$ cat config.mk
export PLATFORM = asap7
export DESIGN_NAME = delay_elastic
export DESIGN_NICKNAME = d
export VERILOG_FILES = /design/src/rtl/delay_elastic.sv
export SDC_FILE = /design/constraint.sdc
export NUM_CORES = 1
export LEC_CHECK = 0
export ABC_AREA = 1
export BUFFER_PORTS_ARGS = -buffer_cell BUFx2_ASAP7_75t_R
export CAP_MARGIN = 20
export CORE_ASPECT_RATIO = 0.5
export CORE_MARGIN = 2
export CORE_UTILIZATION = 55
export CORNER = TC
export DETAILED_ROUTE_END_ITERATION = 16
export GPL_TIMING_DRIVEN = 0
export HOLD_SLACK_MARGIN = 8.0
export PLACE_DENSITY_LB_ADDON = 0.3
export SETUP_SLACK_MARGIN = 40.0
export SYNTH_ARGS = -nofsm -noshare
export SYNTH_HDL_FRONTEND = slang
export SYNTH_SLANG_ARGS = --single-unit
$ cat constraint.sdc
# times in ps, capacitances in fF
create_clock -name clock -period 290 [get_ports clock]
set_clock_uncertainty 20 [all_clocks]
set_input_delay 29 -clock clock [delete_from_list [all_inputs] [get_ports clock]]
set_output_delay 29 -clock clock [all_outputs]
set_load 5 [all_outputs]
$ cat src/rtl/delay_elastic.sv
// Elastic multi-stage delay line with valid/ready at both ends.
// Stalls only the blocked stages; bubbles ahead of a word are squeezed out.
module delay_elastic #(
  parameter int               WIDTH = 32,
  parameter int               DEPTH = 2,
  parameter logic [WIDTH-1:0] RESET = '0
) (
  input  logic                       clock,
  input  logic                       reset,
  input  logic                       flush,
  input  logic [WIDTH-1:0]           in_data,
  input  logic                       in_valid,
  output logic                       in_ready,
  output logic [WIDTH-1:0]           out_data,
  output logic                       out_valid,
  input  logic                       out_ready,
  output logic [$clog2(DEPTH+1)-1:0] count
);

  localparam int CW = $clog2(DEPTH + 1);
  localparam logic [CW-1:0] ONE = CW'(1);

  if (DEPTH < 1) begin : g_bad_depth
    $error("delay_elastic: DEPTH must be >= 1");
  end

  logic [DEPTH-1:0] r_v;
  logic [WIDTH-1:0] r_d [DEPTH];
  logic [CW-1:0]    r_cnt;
  logic [DEPTH-1:0] w_mv;
  logic             w_in_x;
  logic             w_out_x;

  // Walk back from the output: a stage may move if it is empty,
  // if the stage ahead is empty, or if the stage ahead moves too.
  always_comb begin
    w_mv = '0;
    w_mv[DEPTH-1] = !r_v[DEPTH-1] | out_ready;
    for (int i = DEPTH - 2; i >= 0; i--) begin
      w_mv[i] = !r_v[i] | !r_v[i+1] | w_mv[i+1];
    end
  end

  assign w_in_x  = in_valid & w_mv[0];
  assign w_out_x = r_v[DEPTH-1] & out_ready;

  always_ff @(posedge clock or negedge reset) begin
    if (!reset) begin
      r_v   <= '0;
      r_cnt <= '0;
      for (int i = 0; i < DEPTH; i++) begin
        r_d[i] <= RESET;
      end
    end else if (flush) begin
      r_v   <= '0;
      r_cnt <= '0;
      for (int i = 0; i < DEPTH; i++) begin
        r_d[i] <= RESET;
      end
    end else begin
      if (w_mv[0]) begin
        r_v[0] <= in_valid;
      end
      if (w_in_x) begin
        r_d[0] <= in_data;
      end
      // Data follows only a valid word, so empty stages keep old data.
      for (int i = 1; i < DEPTH; i++) begin
        if (w_mv[i]) begin
          r_v[i] <= r_v[i-1] & w_mv[i-1];
        end
        if (w_mv[i] & r_v[i-1]) begin
          r_d[i] <= r_d[i-1];
        end
      end
      case ({w_in_x, w_out_x})
        2'b10:   r_cnt <= r_cnt + ONE;
        2'b01:   r_cnt <= r_cnt - ONE;
        default: r_cnt <= r_cnt;
      endcase
    end
  end

  assign in_ready  = w_mv[0];
  assign out_valid = r_v[DEPTH-1];
  assign out_data  = r_d[DEPTH-1];
  assign count     = r_cnt;

endmodule

$ cat asap7_excerpts/config.mk
# From asap7/config.mk (excerpt)
# A value set with ?= is a default, which the design's own settings replace.
export DONT_USE_CELLS          = *x1p*_ASAP7* *xp*_ASAP7*
export DONT_USE_CELLS          += SDF* ICG*
export IO_PLACER_H             ?= M4
export IO_PLACER_V             ?= M5
export MIN_ROUTING_LAYER       ?= M2
export MIN_CLK_ROUTING_LAYER   ?= M4
export MAX_ROUTING_LAYER       ?= M7
$ cat asap7_excerpts/tech.lef
# From asap7/lef/asap7_tech_1x_201209.lef (excerpt)
LAYER M2
  TYPE ROUTING ;
  DIRECTION HORIZONTAL ;
  WIDTH 0.018 ;
  PITCH 0.045 0.036 ;
END M2
LAYER M3
  TYPE ROUTING ;
  DIRECTION VERTICAL ;
  PITCH 0.036 ;
  WIDTH 0.018 ;
END M3
LAYER M4
  TYPE ROUTING ;
  DIRECTION HORIZONTAL ;
  PITCH 0.048 ;
  WIDTH 0.024 ;
END M4
LAYER M5
  TYPE ROUTING ;
  DIRECTION VERTICAL ;
  PITCH 0.048 ;
  WIDTH 0.024 ;
END M5
LAYER M6
  TYPE ROUTING ;
  DIRECTION HORIZONTAL ;
  PITCH 0.064 ;
  WIDTH 0.032 ;
END M6
LAYER M7
  TYPE ROUTING ;
  DIRECTION VERTICAL ;
  PITCH 0.064 ;
  WIDTH 0.032 ;
  TYPE ROUTING ;
  DIRECTION VERTICAL ;
END M7
# From asap7/lef/asap7sc7p5t_28_R_1x_220121a.lef (excerpt)
SITE asap7sc7p5t
  CLASS CORE ;
  SIZE 0.054 BY 0.270 ;
END asap7sc7p5t
$ cat asap7_excerpts/setRC.tcl
# From asap7/setRC.tcl (excerpt)
# kohm/um and fF/um, for estimates until the routed wires are extracted.
set_layer_rc -layer M2 -resistance 4.62311E-02 -capacitance 1.84542E-01
set_layer_rc -layer M3 -resistance 3.63251E-02 -capacitance 1.53955E-01
set_layer_rc -layer M4 -resistance 2.03083E-02 -capacitance 1.89434E-01
set_layer_rc -layer M5 -resistance 1.93005E-02 -capacitance 1.71593E-01
set_layer_rc -layer M6 -resistance 1.18619E-02 -capacitance 1.76146E-01
set_layer_rc -layer M7 -resistance 1.25311E-02 -capacitance 1.47030E-01
set_wire_rc -signal -resistance 3.23151E-02 -capacitance 1.73323E-01
set_wire_rc -clock -resistance 5.13971E-02 -capacitance 1.44549E-01
$ cat asap7_excerpts/cells.lib
/* Excerpt of the cell library that the flow read, with its values unchanged. It holds, for a
   selection of cell families, the type with the most instances after synthesis of run 1. Some cells
   of the worst setup path after synthesis of run 1 are included. Delay tables are given for some
   arcs of that path, cut to the rows and columns near its slews and loads. Where several tables fit
   an arc's edges, the slowest sets its delay; tables that set no delay on this path are left out.
   Further tables are examples, with their first few index points only. Units and nominal
   conditions, the same in each file, are given once. Everything else is left out. */
/* asap7/lib/NLDM/asap7sc7p5t_AO_RVT_TT_nldm_211120.lib.gz */
library (asap7sc7p5t_AO_RVT_TT_nldm_211120) {
  delay_model : table_lookup;
  capacitive_load_unit (1,ff);
  leakage_power_unit : "1pW";
  time_unit : "1ps";
  voltage_unit : "1V";
  nom_temperature : 25;
  nom_voltage : 0.7;
  operating_conditions (PVT_0P7V_25C) {
    process : 1;
    temperature : 25;
    voltage : 0.7;
  }
  lu_table_template (delay_template_7x7_x1) {
    variable_1 : input_net_transition;
    variable_2 : total_output_net_capacitance;
  }
  cell (AOI21x1_ASAP7_75t_R) {
    area : 0.11664;
    pin (Y) {
      direction : output;
      function : "(!A1 * !B) + (!A2 * !B)";
      timing () {
        related_pin : "A2";
        timing_sense : negative_unate;
        timing_type : combinational;
        cell_rise (delay_template_7x7_x1) {
          index_1 ("20, 40");
          index_2 ("1.44, 2.88, 5.76");
          values ( \
            "17.1697, 22.8172, 33.9947", \
            "21.3561, 27.8388, 39.3208" \
          );
        }
      }
    }
    pin (A1) {
      direction : input;
      capacitance : 1.11252;
    }
    pin (A2) {
      direction : input;
      capacitance : 0.963289;
    }
    pin (B) {
      direction : input;
      capacitance : 1.13437;
    }
  }
}
/* asap7/lib/NLDM/asap7sc7p5t_INVBUF_RVT_TT_nldm_220122.lib.gz */
library (asap7sc7p5t_INVBUF_RVT_TT_nldm_211120) {
  lu_table_template (delay_template_7x7_x1) {
    variable_1 : input_net_transition;
    variable_2 : total_output_net_capacitance;
  }
  cell (BUFx12f_ASAP7_75t_R) {
    area : 0.26244;
    pin (Y) {
      direction : output;
      function : "A";
      timing () {
        related_pin : "A";
        timing_sense : positive_unate;
        timing_type : combinational;
        cell_fall (delay_template_7x7_x1) {
          index_1 ("20, 40");
          index_2 ("5.76, 11.52, 23.04");
          values ( \
            "21.6225, 23.9807, 27.9103", \
            "27.5888, 30.0249, 34.0631" \
          );
        }
      }
    }
    pin (A) {
      direction : input;
      capacitance : 2.34288;
    }
  }
  cell (BUFx2_ASAP7_75t_R) {
    area : 0.0729;
    leakage_power () {
      value : 136.426;
    }
    pin (Y) {
      direction : output;
      function : "A";
    }
    pin (A) {
      direction : input;
      capacitance : 0.534279;
    }
  }
  cell (INVx1_ASAP7_75t_R) {
    area : 0.04374;
    leakage_power () {
      value : 51.1588;
    }
    pin (Y) {
      direction : output;
      function : "!A";
    }
    pin (A) {
      direction : input;
      capacitance : 0.619928;
    }
  }
}
/* asap7/lib/NLDM/asap7sc7p5t_OA_RVT_TT_nldm_211120.lib.gz */
library (asap7sc7p5t_OA_RVT_TT_nldm_211120) {
  lu_table_template (delay_template_7x7_x1) {
    variable_1 : input_net_transition;
    variable_2 : total_output_net_capacitance;
  }
  power_lut_template (power_template_7x7_x1) {
    variable_1 : input_transition_time;
    variable_2 : total_output_net_capacitance;
  }
  cell (OAI22x1_ASAP7_75t_R) {
    area : 0.1458;
    leakage_power () {
      value : 175.944;
    }
    pin (Y) {
      direction : output;
      function : "(!A1 * !A2) + (!B1 * !B2)";
      timing () {
        related_pin : "B2";
        timing_sense : negative_unate;
        timing_type : combinational;
        when : "(A1 * A2 * !B1)";
        cell_rise (delay_template_7x7_x1) {
          index_1 ("5, 10, 20");
          index_2 ("0.72, 1.44");
          values ( \
            "12.1484, 15.0023", \
            "13.6319, 16.5151", \
            "16.9102, 19.8147" \
          );
        }
      }
      internal_power () {
        related_pin : "B2";
        when : "(!A1 * A2 * !B1)";
        rise_power (power_template_7x7_x1) {
          index_1 ("5, 10, 20");
          index_2 ("0.72, 1.44, 2.88");
          values ( \
            "0.38288, 0.383716, 0.385269", \
            "0.376819, 0.376965, 0.381142", \
            "0.371713, 0.373731, 0.37633" \
          );
        }
      }
    }
    pin (A1) {
      direction : input;
      capacitance : 1.07027;
    }
    pin (A2) {
      direction : input;
      capacitance : 1.2082;
    }
    pin (B1) {
      direction : input;
      capacitance : 0.978748;
    }
    pin (B2) {
      direction : input;
      capacitance : 1.12179;
    }
  }
}
/* asap7/lib/NLDM/asap7sc7p5t_SEQ_RVT_TT_nldm_220123.lib */
library (asap7sc7p5t_SEQ_RVT_TT_nldm_220123) {
  lu_table_template (delay_template_7x7) {
    variable_1 : input_net_transition;
    variable_2 : total_output_net_capacitance;
  }
  power_lut_template (passive_power_template_7x1) {
    variable_1 : input_transition_time;
  }
  cell (DFFASRHQNx1_ASAP7_75t_R) {
    area : 0.37908;
    leakage_power () {
      value : 288.555;
    }
    pin (QN) {
      direction : output;
      function : "IQN";
      timing () {
        related_pin : "CLK";
        timing_sense : non_unate;
        timing_type : rising_edge;
        cell_rise (delay_template_7x7) {
          index_1 ("5, 10, 20");
          index_2 ("2.88, 5.76");
          values ( \
            "65.0016, 79.1087", \
            "66.7304, 80.8384", \
            "70.0939, 84.197" \
          );
        }
      }
    }
    pin (CLK) {
      direction : input;
      capacitance : 0.462899;
      internal_power () {
        when : "(!D * !RESETN * !SETN * !QN)";
        rise_power (passive_power_template_7x1) {
          index_1 ("5, 10");
          values ( \
            "0.267014, 0.264108" \
          );
        }
      }
    }
    pin (D) {
      direction : input;
      capacitance : 0.561679;
    }
    pin (RESETN) {
      direction : input;
      capacitance : 0.73979;
    }
    pin (SETN) {
      direction : input;
      capacitance : 1.07945;
    }
    ff (IQN,IQNN) {
      clear : "!SETN";
      clocked_on : "CLK";
      next_state : "!D";
      preset : "!RESETN";
    }
  }
}
/* asap7/lib/NLDM/asap7sc7p5t_SIMPLE_RVT_TT_nldm_211120.lib.gz */
library (asap7sc7p5t_SIMPLE_RVT_TT_nldm_211120) {
  lu_table_template (delay_template_7x7_x1) {
    variable_1 : input_net_transition;
    variable_2 : total_output_net_capacitance;
  }
  cell (NAND2x2_ASAP7_75t_R) {
    area : 0.1458;
    pin (Y) {
      direction : output;
      function : "(!A) + (!B)";
      timing () {
        related_pin : "B";
        timing_sense : negative_unate;
        timing_type : combinational;
        cell_fall (delay_template_7x7_x1) {
          index_1 ("40, 80, 160");
          index_2 ("5.76, 11.52");
          values ( \
            "23.338, 32.9277", \
            "30.1308, 43.3229", \
            "38.7054, 56.6255" \
          );
        }
      }
    }
    pin (A) {
      direction : input;
      capacitance : 1.92205;
    }
    pin (B) {
      direction : input;
      capacitance : 2.03952;
    }
  }
  cell (NOR2x2_ASAP7_75t_R) {
    area : 0.1458;
    pin (Y) {
      direction : output;
      function : "(!A * !B)";
      timing () {
        related_pin : "A";
        timing_sense : negative_unate;
        timing_type : combinational;
        cell_fall (delay_template_7x7_x1) {
          index_1 ("40, 80");
          index_2 ("2.88, 5.76");
          values ( \
            "21.9103, 27.9938", \
            "29.2631, 37.7358" \
          );
        }
      }
    }
    pin (A) {
      direction : input;
      capacitance : 1.93079;
    }
    pin (B) {
      direction : input;
      capacitance : 2.05083;
    }
  }
}
Use of the excerpt's cells after synthesis of run 1
cells by type
  cell              count  total area (µm²)
  INVx1             70     3.062
  DFFASRHQNx1       68     25.777
  OAI22x1           64     9.331
  BUFx2             36     2.624
  BUFx12f           3      0.787
  AOI21x1           3      0.350
  NAND2x2           1      0.146
  NOR2x2            1      0.146
  other types (14)  28     2.901
  total             274    45.125

Worst setup path after synthesis of run 1, arc by arc
OpenSTA, ideal clock, no wires.

launch
  path kind = register to register
  clock arrival at the launching flip-flop = 0.0 ps

arcs
  cell         timing arc  edge in and out  input transition (ps)  fanout  load capacitance (fF)  arc delay (ps)
  DFFASRHQNx1  CLK->QN     rise->rise       0.0                    2       3.06                   64.1
  NOR2x2       A->Y        rise->fall       40.8                   5       3.59                   23.6
  AOI21x1      A2->Y       fall->rise       24.5                   4       4.94                   32.0
  NAND2x2      B->Y        rise->fall       50.0                   5       9.24                   31.4
  BUFx12f      A->Y        fall->fall       39.9                   10      11.06                  29.8
  OAI22x1      B2->Y       fall->rise       13.0                   1       0.56                   14.0

at the end point
  data arrival time = 194.8 ps
  required time = 242.1 ps
  path slack = 47.3 ps

==> flow_summary.yaml, run 1 <==
run_status:
  outcome: "complete, no violations"
synthesis:
  synth_fa_ha_area_share_pct: 0
  synth_cell_types: 22
  ys_ff_latch: 68
  syn_avg_cell_area_um2: 0.165
  syn-cell-area_um2: 45.1
  synth_compound_area_share_pct: 23.3
  synthesis.instances: 274
  synthTopCellsByArea: "DFFASRHQNx1 57%, OAI22x1 21%, INVx1 6.8%"
  yosysTopAreaCellShare_pct: 57.1
  ys_warn_count: 1
  synth_area_leader_cell: "DFFASRHQNx1"
  ys_seq_area_share_pct: 57.1
  synth-simple-area-share_pct: 2.94
  synth_comb_area_leader: "compound AO/OA/AOI/OAI gates"
  synth_xor_area_share_pct: 0.355
placement:
  post-place-ws_ps: 33.1
  placedInstanceArea_um2: 54.6
  portBuffers: 72
  dp.cells: 459
  gp_congestion: 0.526
  hpwl_um: 676
cts:
  cts_max_path_buffers: 2
  cts_made_buffers: 9
  htree_levels: 3
  clk_latency_ps: 63
  cts_tree: "built"
  cts_num_sinks: 68
  path_clk_slew_ps: 24
  ctsRootBufferMaster: "BUFx4"
sta:
  finalMaxSlewViolations: 0
  worst_slack_ps: 33.3
  rsz0062_at_grt: "true"
  period_needed_ps: 257
  fin_tns_setup_ps: 0
  fmax_mhz: 3900
  finalCritPeriodShare_pct: 88.5
  tightest_slew_ps: 57.4
  final_hold_viol_count: 0
  relSlewSlack_pct: 82.1
  setup_violations: 0
power:
  p_leak_nw: 53.8
  ir_worst_vdd_uv: 4260
  powerDensity_nw_per_um2: 7960
  switchingPower_mw: 0.190
  switching_share_pct: 34.8
  clockPowerShare_pct: 38.7
  pwr-share-comb_pct: 24.8
  p_int_mw: 0.357
  seqPwrFrac_pct: 36.5
finish:
  fillCellCount: 278
  drive_gt1_share_pct: 49.2
  nets: 591
  multi_input_area_um2: 12.1
  fin_cells: 605
  stdcell_area_um2: 68.7
  syn_to_final_growth_pct: 52.2
  register_area_um2: 25.8
  final_util_pct: 86.8
  final_common_cell: "BUFx2"
  antenna_cells: 0
  layout_common_cells: "211 x BUFx2, 68 x INVx1, 68 x DFFASRHQNx1, 68 x TIEHIx1, 64 x OAI22x1"
critical_path:
  r2r-end: "r_d[57]"
  critPathArrivalTime_ps: 281
  crit_required_ps: 314
  timing.rr.start: "r_v[1]"
  end_kind: "flop"
  rrSetupSlack_ps: 33
  reg2reg_depth: 7
  critPathKind: "flop to flop"
  startpoint_type: "flop"
  worst-path-max-fanout: 5
routing:
  drt_wl_total_um: 1260
  vias: 3746
  drc: 0
  postRouteAntennaNets: 0
  first_pass_iters: 3
  initialDrtViolationCount: 99
  wl_per_cell_um: 2.09
  vias_per_cell: 6.19
global_route:
  grt_usage_pct: 7.55
  grt_overflow: 0
  grt_pass1_wl_um: 1720
  grt_pass1_vias: 3478
  grt_start_max_net_pins: 69
hold_path:
  hold_path_end: "r_d[41]"
  min_path_cells: 6
  holdCritPathClass: "primary input to flop"
  min_from: "in_data[9]"
floorplanning:
  coreArea_um2: 79.1
  die_h_um: 10.4
  rows: 23
  io_pins: 73
  start_util_pct: 57.0
  die_area_um2: 175
  die_w_um: 16.8
flow_run:
  maxCapViolCount: 0
worst max-delay path by stage:
stage / from / slack [ps] / end / cells after the start
6_report: r_v[1] / 33 / r_d[57] / 7
5_1_grt: r_v[1] / 29 / in_ready / 4
4_1_cts: r_v[1] / 36 / in_ready / 4
3_5_place_dp: r_v[1] / 33 / r_d[53] / 5
3_3_place_gp: r_v[1] / 37 / r_d[60] / 5
2_1_floorplan: r_v[1] / 47 / r_d[32] / 5
registers in the layout, summed over array words and instances, names as in the netlist:
| name | flops |
|---|---|
| out_data | 32 |
| count | 2 |
| r_d | 32 |
| r_v | 2 |
per-stage QoR:
stage	hold WS [ps]	total power [mW]
finish	9.60	0.547
global route	7.99	0.561
CTS	-3.25	0.527
detailed placement	31.6	0.295
global placement	31.3	0.293
floorplan	-12.2	0.268
cell type report:
| class | instances | area share (%) |
|---|---|---|
| Buffer | 45 | 7.24 |
| Clock buffer | 12 | 2.23 |
| Clock inverter | 4 | 0.488 |
| Inverter | 72 | 4.69 |
| Multi-Input combinational cell | 88 | 17.7 |
| Sequential cell | 68 | 37.5 |
| Tap cell | 46 | 1.95 |
| Tie cell | 68 | 4.33 |
| Timing Repair Buffer | 202 | 23.9 |
critical path, stage by stage (launching register included):
cell and delay (ps):
DFFASRHQNx1 73, NOR2x2 19, AND2x4 24, BUFx3 19, OAI21x1 13, BUFx6f 28, BUFx12f 22, OAI22x1 13
power by group through the flow:
stage | clock network (mW) | logic [mW] | registers, mW
floorplan | 0 | 0.0650 | 0.203
global placement | 0 | 0.0885 | 0.204
detailed placement | 0 | 0.0901 | 0.205
CTS | 0.209 | 0.119 | 0.199
global route | 0.220 | 0.141 | 0.200
finish | 0.212 | 0.136 | 0.200
cells in the mapped netlist:
cell type,instances
NAND2x2,1
DFFASRHQNx1,68
OR3x1,1
BUFx12f,3
OAI21x1,4
INVx1,70
NOR2x1,4
OAI22x1,64
AOI21x1,3
XOR2x2,1
AOI211x1,1
NAND2x1,3
NOR2x2,1
INVx2,2
NAND3x1,1
BUFx2,36
OA21x2,2
BUFx6f,3
AND2x2,1
TIEHIx1,1
OR2x2,1
BUFx3,3
layer usage:
layer / GRT usage, % / vias up / routed length, um / share of wire (%)
M7: 0 / - / 0 / 0
M6: 0 / 0 / 0 / 0
M5: 2.60 / 0 / 67 / 5.3
M4: 2.99 / 71 / 139 / 11
M3: 16.3 / 325 / 659 / 52
M2: 14.7 / 2010 / 396 / 31
M1: - / 1340 / - / -
cells by family (layout without fill, tap and decap cells):
kind of cell | after synthesis | in the layout
AND/OR/NAND/NOR | 13 | 13
flip-flops | 68 | 68
AO/OA/AOI/OAI | 74 | 74
XOR/XNOR | 1 | 1
buffers and inverters | 117 | 335
other | 1 | 68
what timing repair did:
action | CTS | global route
gates resized for setup | 21 | 24
cloned | 4 | 2
setup buffers | 9 | 5
endpoints found under the hold margin | 38 | 39
pin swaps | 2 | 2
endpoints found under the setup margin | 57 | 66
hold buffers | 101 | 7
(Power assumes the default switching activity.)
==> run 2, diff against run 1 <==
--- a/config.mk
+++ b/config.mk
@@ -12,6 +12,7 @@
 export CORE_MARGIN = 2
 export CORE_UTILIZATION = 55
 export CORNER = TC
+export CTS_CLUSTER_SIZE = 14
 export DETAILED_ROUTE_END_ITERATION = 16
 export GPL_TIMING_DRIVEN = 0
 export HOLD_SLACK_MARGIN = 8.0
--- a/constraint.sdc
+++ b/constraint.sdc
@@ -3,4 +3,4 @@
 set_clock_uncertainty 20 [all_clocks]
 set_input_delay 29 -clock clock [delete_from_list [all_inputs] [get_ports clock]]
 set_output_delay 29 -clock clock [all_outputs]
-set_load 5 [all_outputs]
+set_load 1 [all_outputs]
==> run 2 against run 1 <==
Clock-buffer cell count unchanged. Worst hold slack barely moved. Total power is 3.4% lower. Sequential power hardly changed.
==> flow_summary.yaml, run 2 (synthesized netlist as in run 1, its figures left out) <==
hold_path:
  holdCritPathClass: "primary input to flop"
power:
  clockPowerShare_pct: 39.4
  pwr-share-comb_pct: 22.8
  ir_worst_vdd_uv: 4590
  switchingPower_mw: 0.176
  power_mw: 0.529
  p_leak_nw: 50.2
  p_int_mw: 0.353
  powerDensity_nw_per_um2: 7850
  seqPwrFrac_pct: 37.7
  switching_share_pct: 33.3
sta:
  fin_tns_setup_ps: 0
  final_hold_viol_count: 0
  finalMaxSlewViolations: 0
  finalCritPeriodShare_pct: 89.0
  relSlewSlack_pct: 82.6
  period_needed_ps: 258
  fmax_mhz: 3880
  rsz0062_at_grt: "true"
  tightest_slew_ps: 55.6
  worst_slack_ps: 32.0
  setup_violations: 0
floorplanning:
  die_h_um: 10.4
  die_area_um2: 175
  rows: 23
  coreArea_um2: 79.1
  io_pins: 73
  start_util_pct: 57.0
  die_w_um: 16.8
critical_path:
  worst-path-max-fanout: 8
  rrSetupSlack_ps: 32
  cpPeakStageDelay_ps: 73
  critical_path.cell_chain: "NOR2x2 -> AND2x4 -> BUFx3 -> OAI21x1 -> BUFx6f -> BUFx6f -> OAI22x1"
  path_common_cell: "BUFx6f"
  startpoint_type: "flop"
  crit_required_ps: 314
  critPathKind: "flop to flop"
  end_kind: "flop"
  crit_slowest_cell: "DFFASRHQNx1"
  critPathTopFamily: "buffers and inverters"
  critical_path_buf_inv_count: 3
  critPathArrivalTime_ps: 282
placement:
  gp_congestion: 0.526
  post-place-ws_ps: 33.1
  portBuffers: 72
  placedInstanceArea_um2: 54.6
  hpwl_um: 676
cts:
  cts_num_sinks: 68
  cts_made_buffers: 9
  path_clk_slew_ps: 23
  ctsRootBufferMaster: "BUFx4"
  htree_levels: 3
  clk_latency_ps: 63
  cts_tree: "built"
  cts_max_path_buffers: 2
finish:
  final_common_cell: "BUFx2"
  fillCellCount: 284
  stdcell_area_um2: 67.3
  multi_input_area_um2: 12.1
  register_area_um2: 25.8
  antenna_cells: 0
  nets: 585
  drive_gt1_share_pct: 48.5
  syn_to_final_growth_pct: 49.2
  layout_common_cells: "212 x BUFx2, 69 x INVx1, 68 x DFFASRHQNx1, 68 x TIEHIx1, 64 x OAI22x1"
routing:
  vias_per_cell: 6.01
  initialDrtViolationCount: 92
  wl_per_cell_um: 1.85
  drt_wl_total_um: 1110
  postRouteAntennaNets: 0
  vias: 3601
  first_pass_iters: 5
  drc: 0
global_route:
  grt_pass1_wl_um: 1660
  grt_start_max_net_pins: 69
  grt_overflow: 0
  grt_pass1_vias: 3445
  grt_usage_pct: 7.24
flow_run:
  maxCapViolCount: 0
run_status:
  outcome: "complete, no violations"
run 2: routing by layer:
layer / up-vias / wire length, um / global-route usage (%)
M1: 1328 / - / -
M2: 1940 / 333 / 14.2
M3: 274 / 601 / 15.4
M4: 59 / 120 / 2.97
M5: 0 / 54 / 2.74
M6: 0 / 0 / 0
M7: - / 0 / 0
run 2: worst paths after layout:
kind / from / to / cells after the start
setup / recovery: r_v[1] / r_d[54] / 7
hold / removal: in_data[9] / r_d[41] / 6
setup reg to reg: r_v[1] / r_d[54] / 7
hold reg to reg: r_d[45] / out_data[13] / 1
max in group asynchronous: reset / r_d[39] / 8
min in group asynchronous: reset / r_d[48] / 6
run 2: final cells by class:
class | count | area share, %
well taps | 46 | 1.99
clock buffers | 12 | 2.27
inverters | 72 | 4.74
plain buffers | 45 | 6.52
flip-flops and latches | 68 | 38.3
multi-input cells | 88 | 18.0
repair buffers | 196 | 23.2
tie cells | 68 | 4.42
clock inverters | 4 | 0.498
run 2: power by group through the flow:
| stage | Sequential, mW | Clock, mW | Combinational [mW] |
|---|---|---|---|
| 3_5_place_dp | 0.205 | 0 | 0.0819 |
| 4_1_cts | 0.199 | 0.209 | 0.107 |
| 2_1_floorplan | 0.203 | 0 | 0.0569 |
| 3_3_place_gp | 0.204 | 0 | 0.0803 |
| 6_report | 0.199 | 0.208 | 0.121 |
| 5_1_grt | 0.200 | 0.217 | 0.126 |
run 2: worst min-delay path, stage by stage:
cell	delay, ps
BUFx2	15
BUFx2	17
BUFx2	17
INVx1	6
BUFx2	17
OAI22x1	8
run 2: what timing repair did:
action                     4_1_cts  5_1_grt
cloned                           1        2
pin swaps                        2        4
gates resized for setup          5       18
hold endpoints to repair        38       43
setup buffers                    6        5
setup endpoints to repair       57       63
hold buffers                   101        7
run 2: per-stage QoR:
stage,instances,hold WS (ps),utilization (%)
final,599,9.60,85.1
after global routing,599,8.48,85.1
after CTS,583,-13.6,81.6
after detailed placement,459,31.6,69.0
after global placement,459,31.3,69.0
after floorplan,341,-12.2,-
==> run 3, diff against run 2 <==
--- a/config.mk
+++ b/config.mk
@@ -10,8 +10,9 @@
 export CAP_MARGIN = 20
 export CORE_ASPECT_RATIO = 0.5
 export CORE_MARGIN = 2
-export CORE_UTILIZATION = 55
+export CORE_UTILIZATION = 30
 export CORNER = TC
+export CTS_BUF_LIST = BUFx2_ASAP7_75t_R
 export CTS_CLUSTER_SIZE = 14
 export DETAILED_ROUTE_END_ITERATION = 16
 export GPL_TIMING_DRIVEN = 0
==> run 3 against run 2 <==
Via count up 1.3%. Sequential power hardly changed. Worst setup slack improved by 0.51 ps. Die area up 55%. Register-to-register slack barely moved. Total power down 10%. Final cell count rose by 9.7%. Largest power group is now registers. Combinational power up 8%. Clock-buffer cell count fell by 1. Worst hold slack better by 4.9 ps.
==> flow_summary.yaml, run 3 (synthesized netlist as in run 1, its figures left out) <==
sta:
  finalMaxSlewViolations: 0
  relSlewSlack_pct: 68.8
  setup_violations: 0
  finalCritPeriodShare_pct: 88.8
  period_needed_ps: 258
  tightest_slew_ps: 100
  fmax_mhz: 3880
  rsz0062_at_grt: "true"
  worst_slack_ps: 32.5
  fin_tns_setup_ps: 0
  final_hold_viol_count: 0
placement:
  gp_congestion: 0.537
  portBuffers: 72
  post-place-ws_ps: 32.0
  hpwl_um: 670
  dp.cells: 475
power:
  powerDensity_nw_per_um2: 6680
  ir_worst_vdd_uv: 1700
  power_mw: 0.473
  p_leak_nw: 54.8
critical_path:
  timing.rr.start: "r_v[1]"
  critPathArrivalTime_ps: 283
  reg2reg_depth: 7
  r2r-end: "r_d[50]"
  critPathKind: "flop to flop"
  startpoint_type: "flop"
  rrSetupSlack_ps: 32
  worst-path-max-fanout: 10
  crit_required_ps: 315
  end_kind: "flop"
cts:
  cts_tree: "built"
  cts_made_buffers: 9
  cts_num_sinks: 68
  htree_levels: 3
  clk_latency_ps: 65
  ctsRootBufferMaster: "BUFx2"
  path_clk_slew_ps: 32
  cts_max_path_buffers: 2
floorplanning:
  die_area_um2: 270
  die_h_um: 12.7
  coreArea_um2: 145
  io_pins: 73
  start_util_pct: 31.2
  rows: 31
  die_w_um: 21.3
flow_run:
  maxCapViolCount: 0
finish:
  fin_cells: 657
  antenna_cells: 0
  nets: 627
  final_common_cell: "BUFx2"
  drive_gt1_share_pct: 52.3
  syn_to_final_growth_pct: 57.2
  fillCellCount: 784
  layout_common_cells: "257 x BUFx2, 68 x INVx1, 68 x DFFASRHQNx1, 68 x TIEHIx1, 64 x OAI22x1"
  final_util_pct: 49.0
global_route:
  grt_usage_pct: 4.69
  grt_overflow: 0
  grt_pass1_vias: 3417
  grt_pass1_wl_um: 1620
  grt_start_max_net_pins: 69
run_status:
  outcome: "complete, no violations"
routing:
  vias_per_cell: 5.55
  initialDrtViolationCount: 40
  drt_wl_total_um: 1070
  first_pass_iters: 4
  postRouteAntennaNets: 0
  drc: 0
  vias: 3649
  wl_per_cell_um: 1.63
hold_path:
  hold_path_end: "count[1]"
  min_path_cells: 6
  holdCritPathClass: "primary input to flop"
  min_from: "in_valid"
==> run 3: area by class of cell <==
class | instances | area, um^2 | area share (%)
well taps | 62 | 1.81 | 2.55
clock inverters | 5 | 0.365 | 0.514
clock buffers | 11 | 0.802 | 1.13
flip-flops and latches | 68 | 25.8 | 36.3
plain buffers | 45 | 4.74 | 6.68
multi-input cells | 88 | 12.1 | 17.1
tie cells | 68 | 2.97 | 4.19
repair buffers | 238 | 19.1 | 27.0
inverters | 72 | 3.21 | 4.52
==> run 3: critical path: stages (launching register included) <==
cell         delay [ps]
DFFASRHQNx1          72
NOR2x2               22
BUFx6f               22
AOI21x1              20
NAND2x2              20
BUFx6f               24
BUFx12f              21
OAI22x1              16
==> run 3: report_power, final <==
| group | leakage [nW] | switching, mW | internal (mW) | total [mW] |
|---|---|---|---|---|
| clock network | 1.13 | 0.100 | 0.0441 | 0.144 |
| logic | 43.5 | 0.0607 | 0.0701 | 0.131 |
| registers | 10.1 | 0.0124 | 0.186 | 0.198 |
==> run 3: metal layers <==
layer / vias to the layer above / track usage (%) / wire [um]
M1: 1412 / - / -
M5: 2 / 2.09 / 76
M6: 0 / 0 / 0
M7: - / 0 / 0
M2: 1986 / 8.78 / 388
M3: 168 / 10.3 / 536
M4: 81 / 1.56 / 67
==> run 3: stage by stage <==
| step | area [um^2] | hold WS (ps) |
|---|---|---|
| global route | 70.9 | 11.3 |
| CTS | 65.7 | -21.1 |
| global placement | 55.1 | 31.2 |
| detailed placement | 55.1 | 31.6 |
| floorplan | 48.1 | -12.2 |
| finish | 70.9 | 14.5 |
==> run 3: how the worst max path moves through the flow <==
| stage | start | endpoint | slack [ps] | cells past startpoint |
|---|---|---|---|---|
| finish | r_v[1] | r_d[50] | 32 | 7 |
| global route | r_v[1] | r_d[51] | 25 | 7 |
| CTS | r_v[1] | in_ready | 29 | 4 |
| global placement | r_v[1] | r_d[39] | 34 | 5 |
| floorplan | r_v[1] | r_d[32] | 47 | 5 |
| detailed placement | r_v[1] | r_d[52] | 32 | 5 |
==> run 3: timing repair <==
item,CTS,global route
pin swaps,3,11
endpoints found under the hold margin,38,76
hold buffers,101,41
setup buffers,4,11
gates resized for setup,31,6
cloned,4,3
setup endpoints to repair,60,65
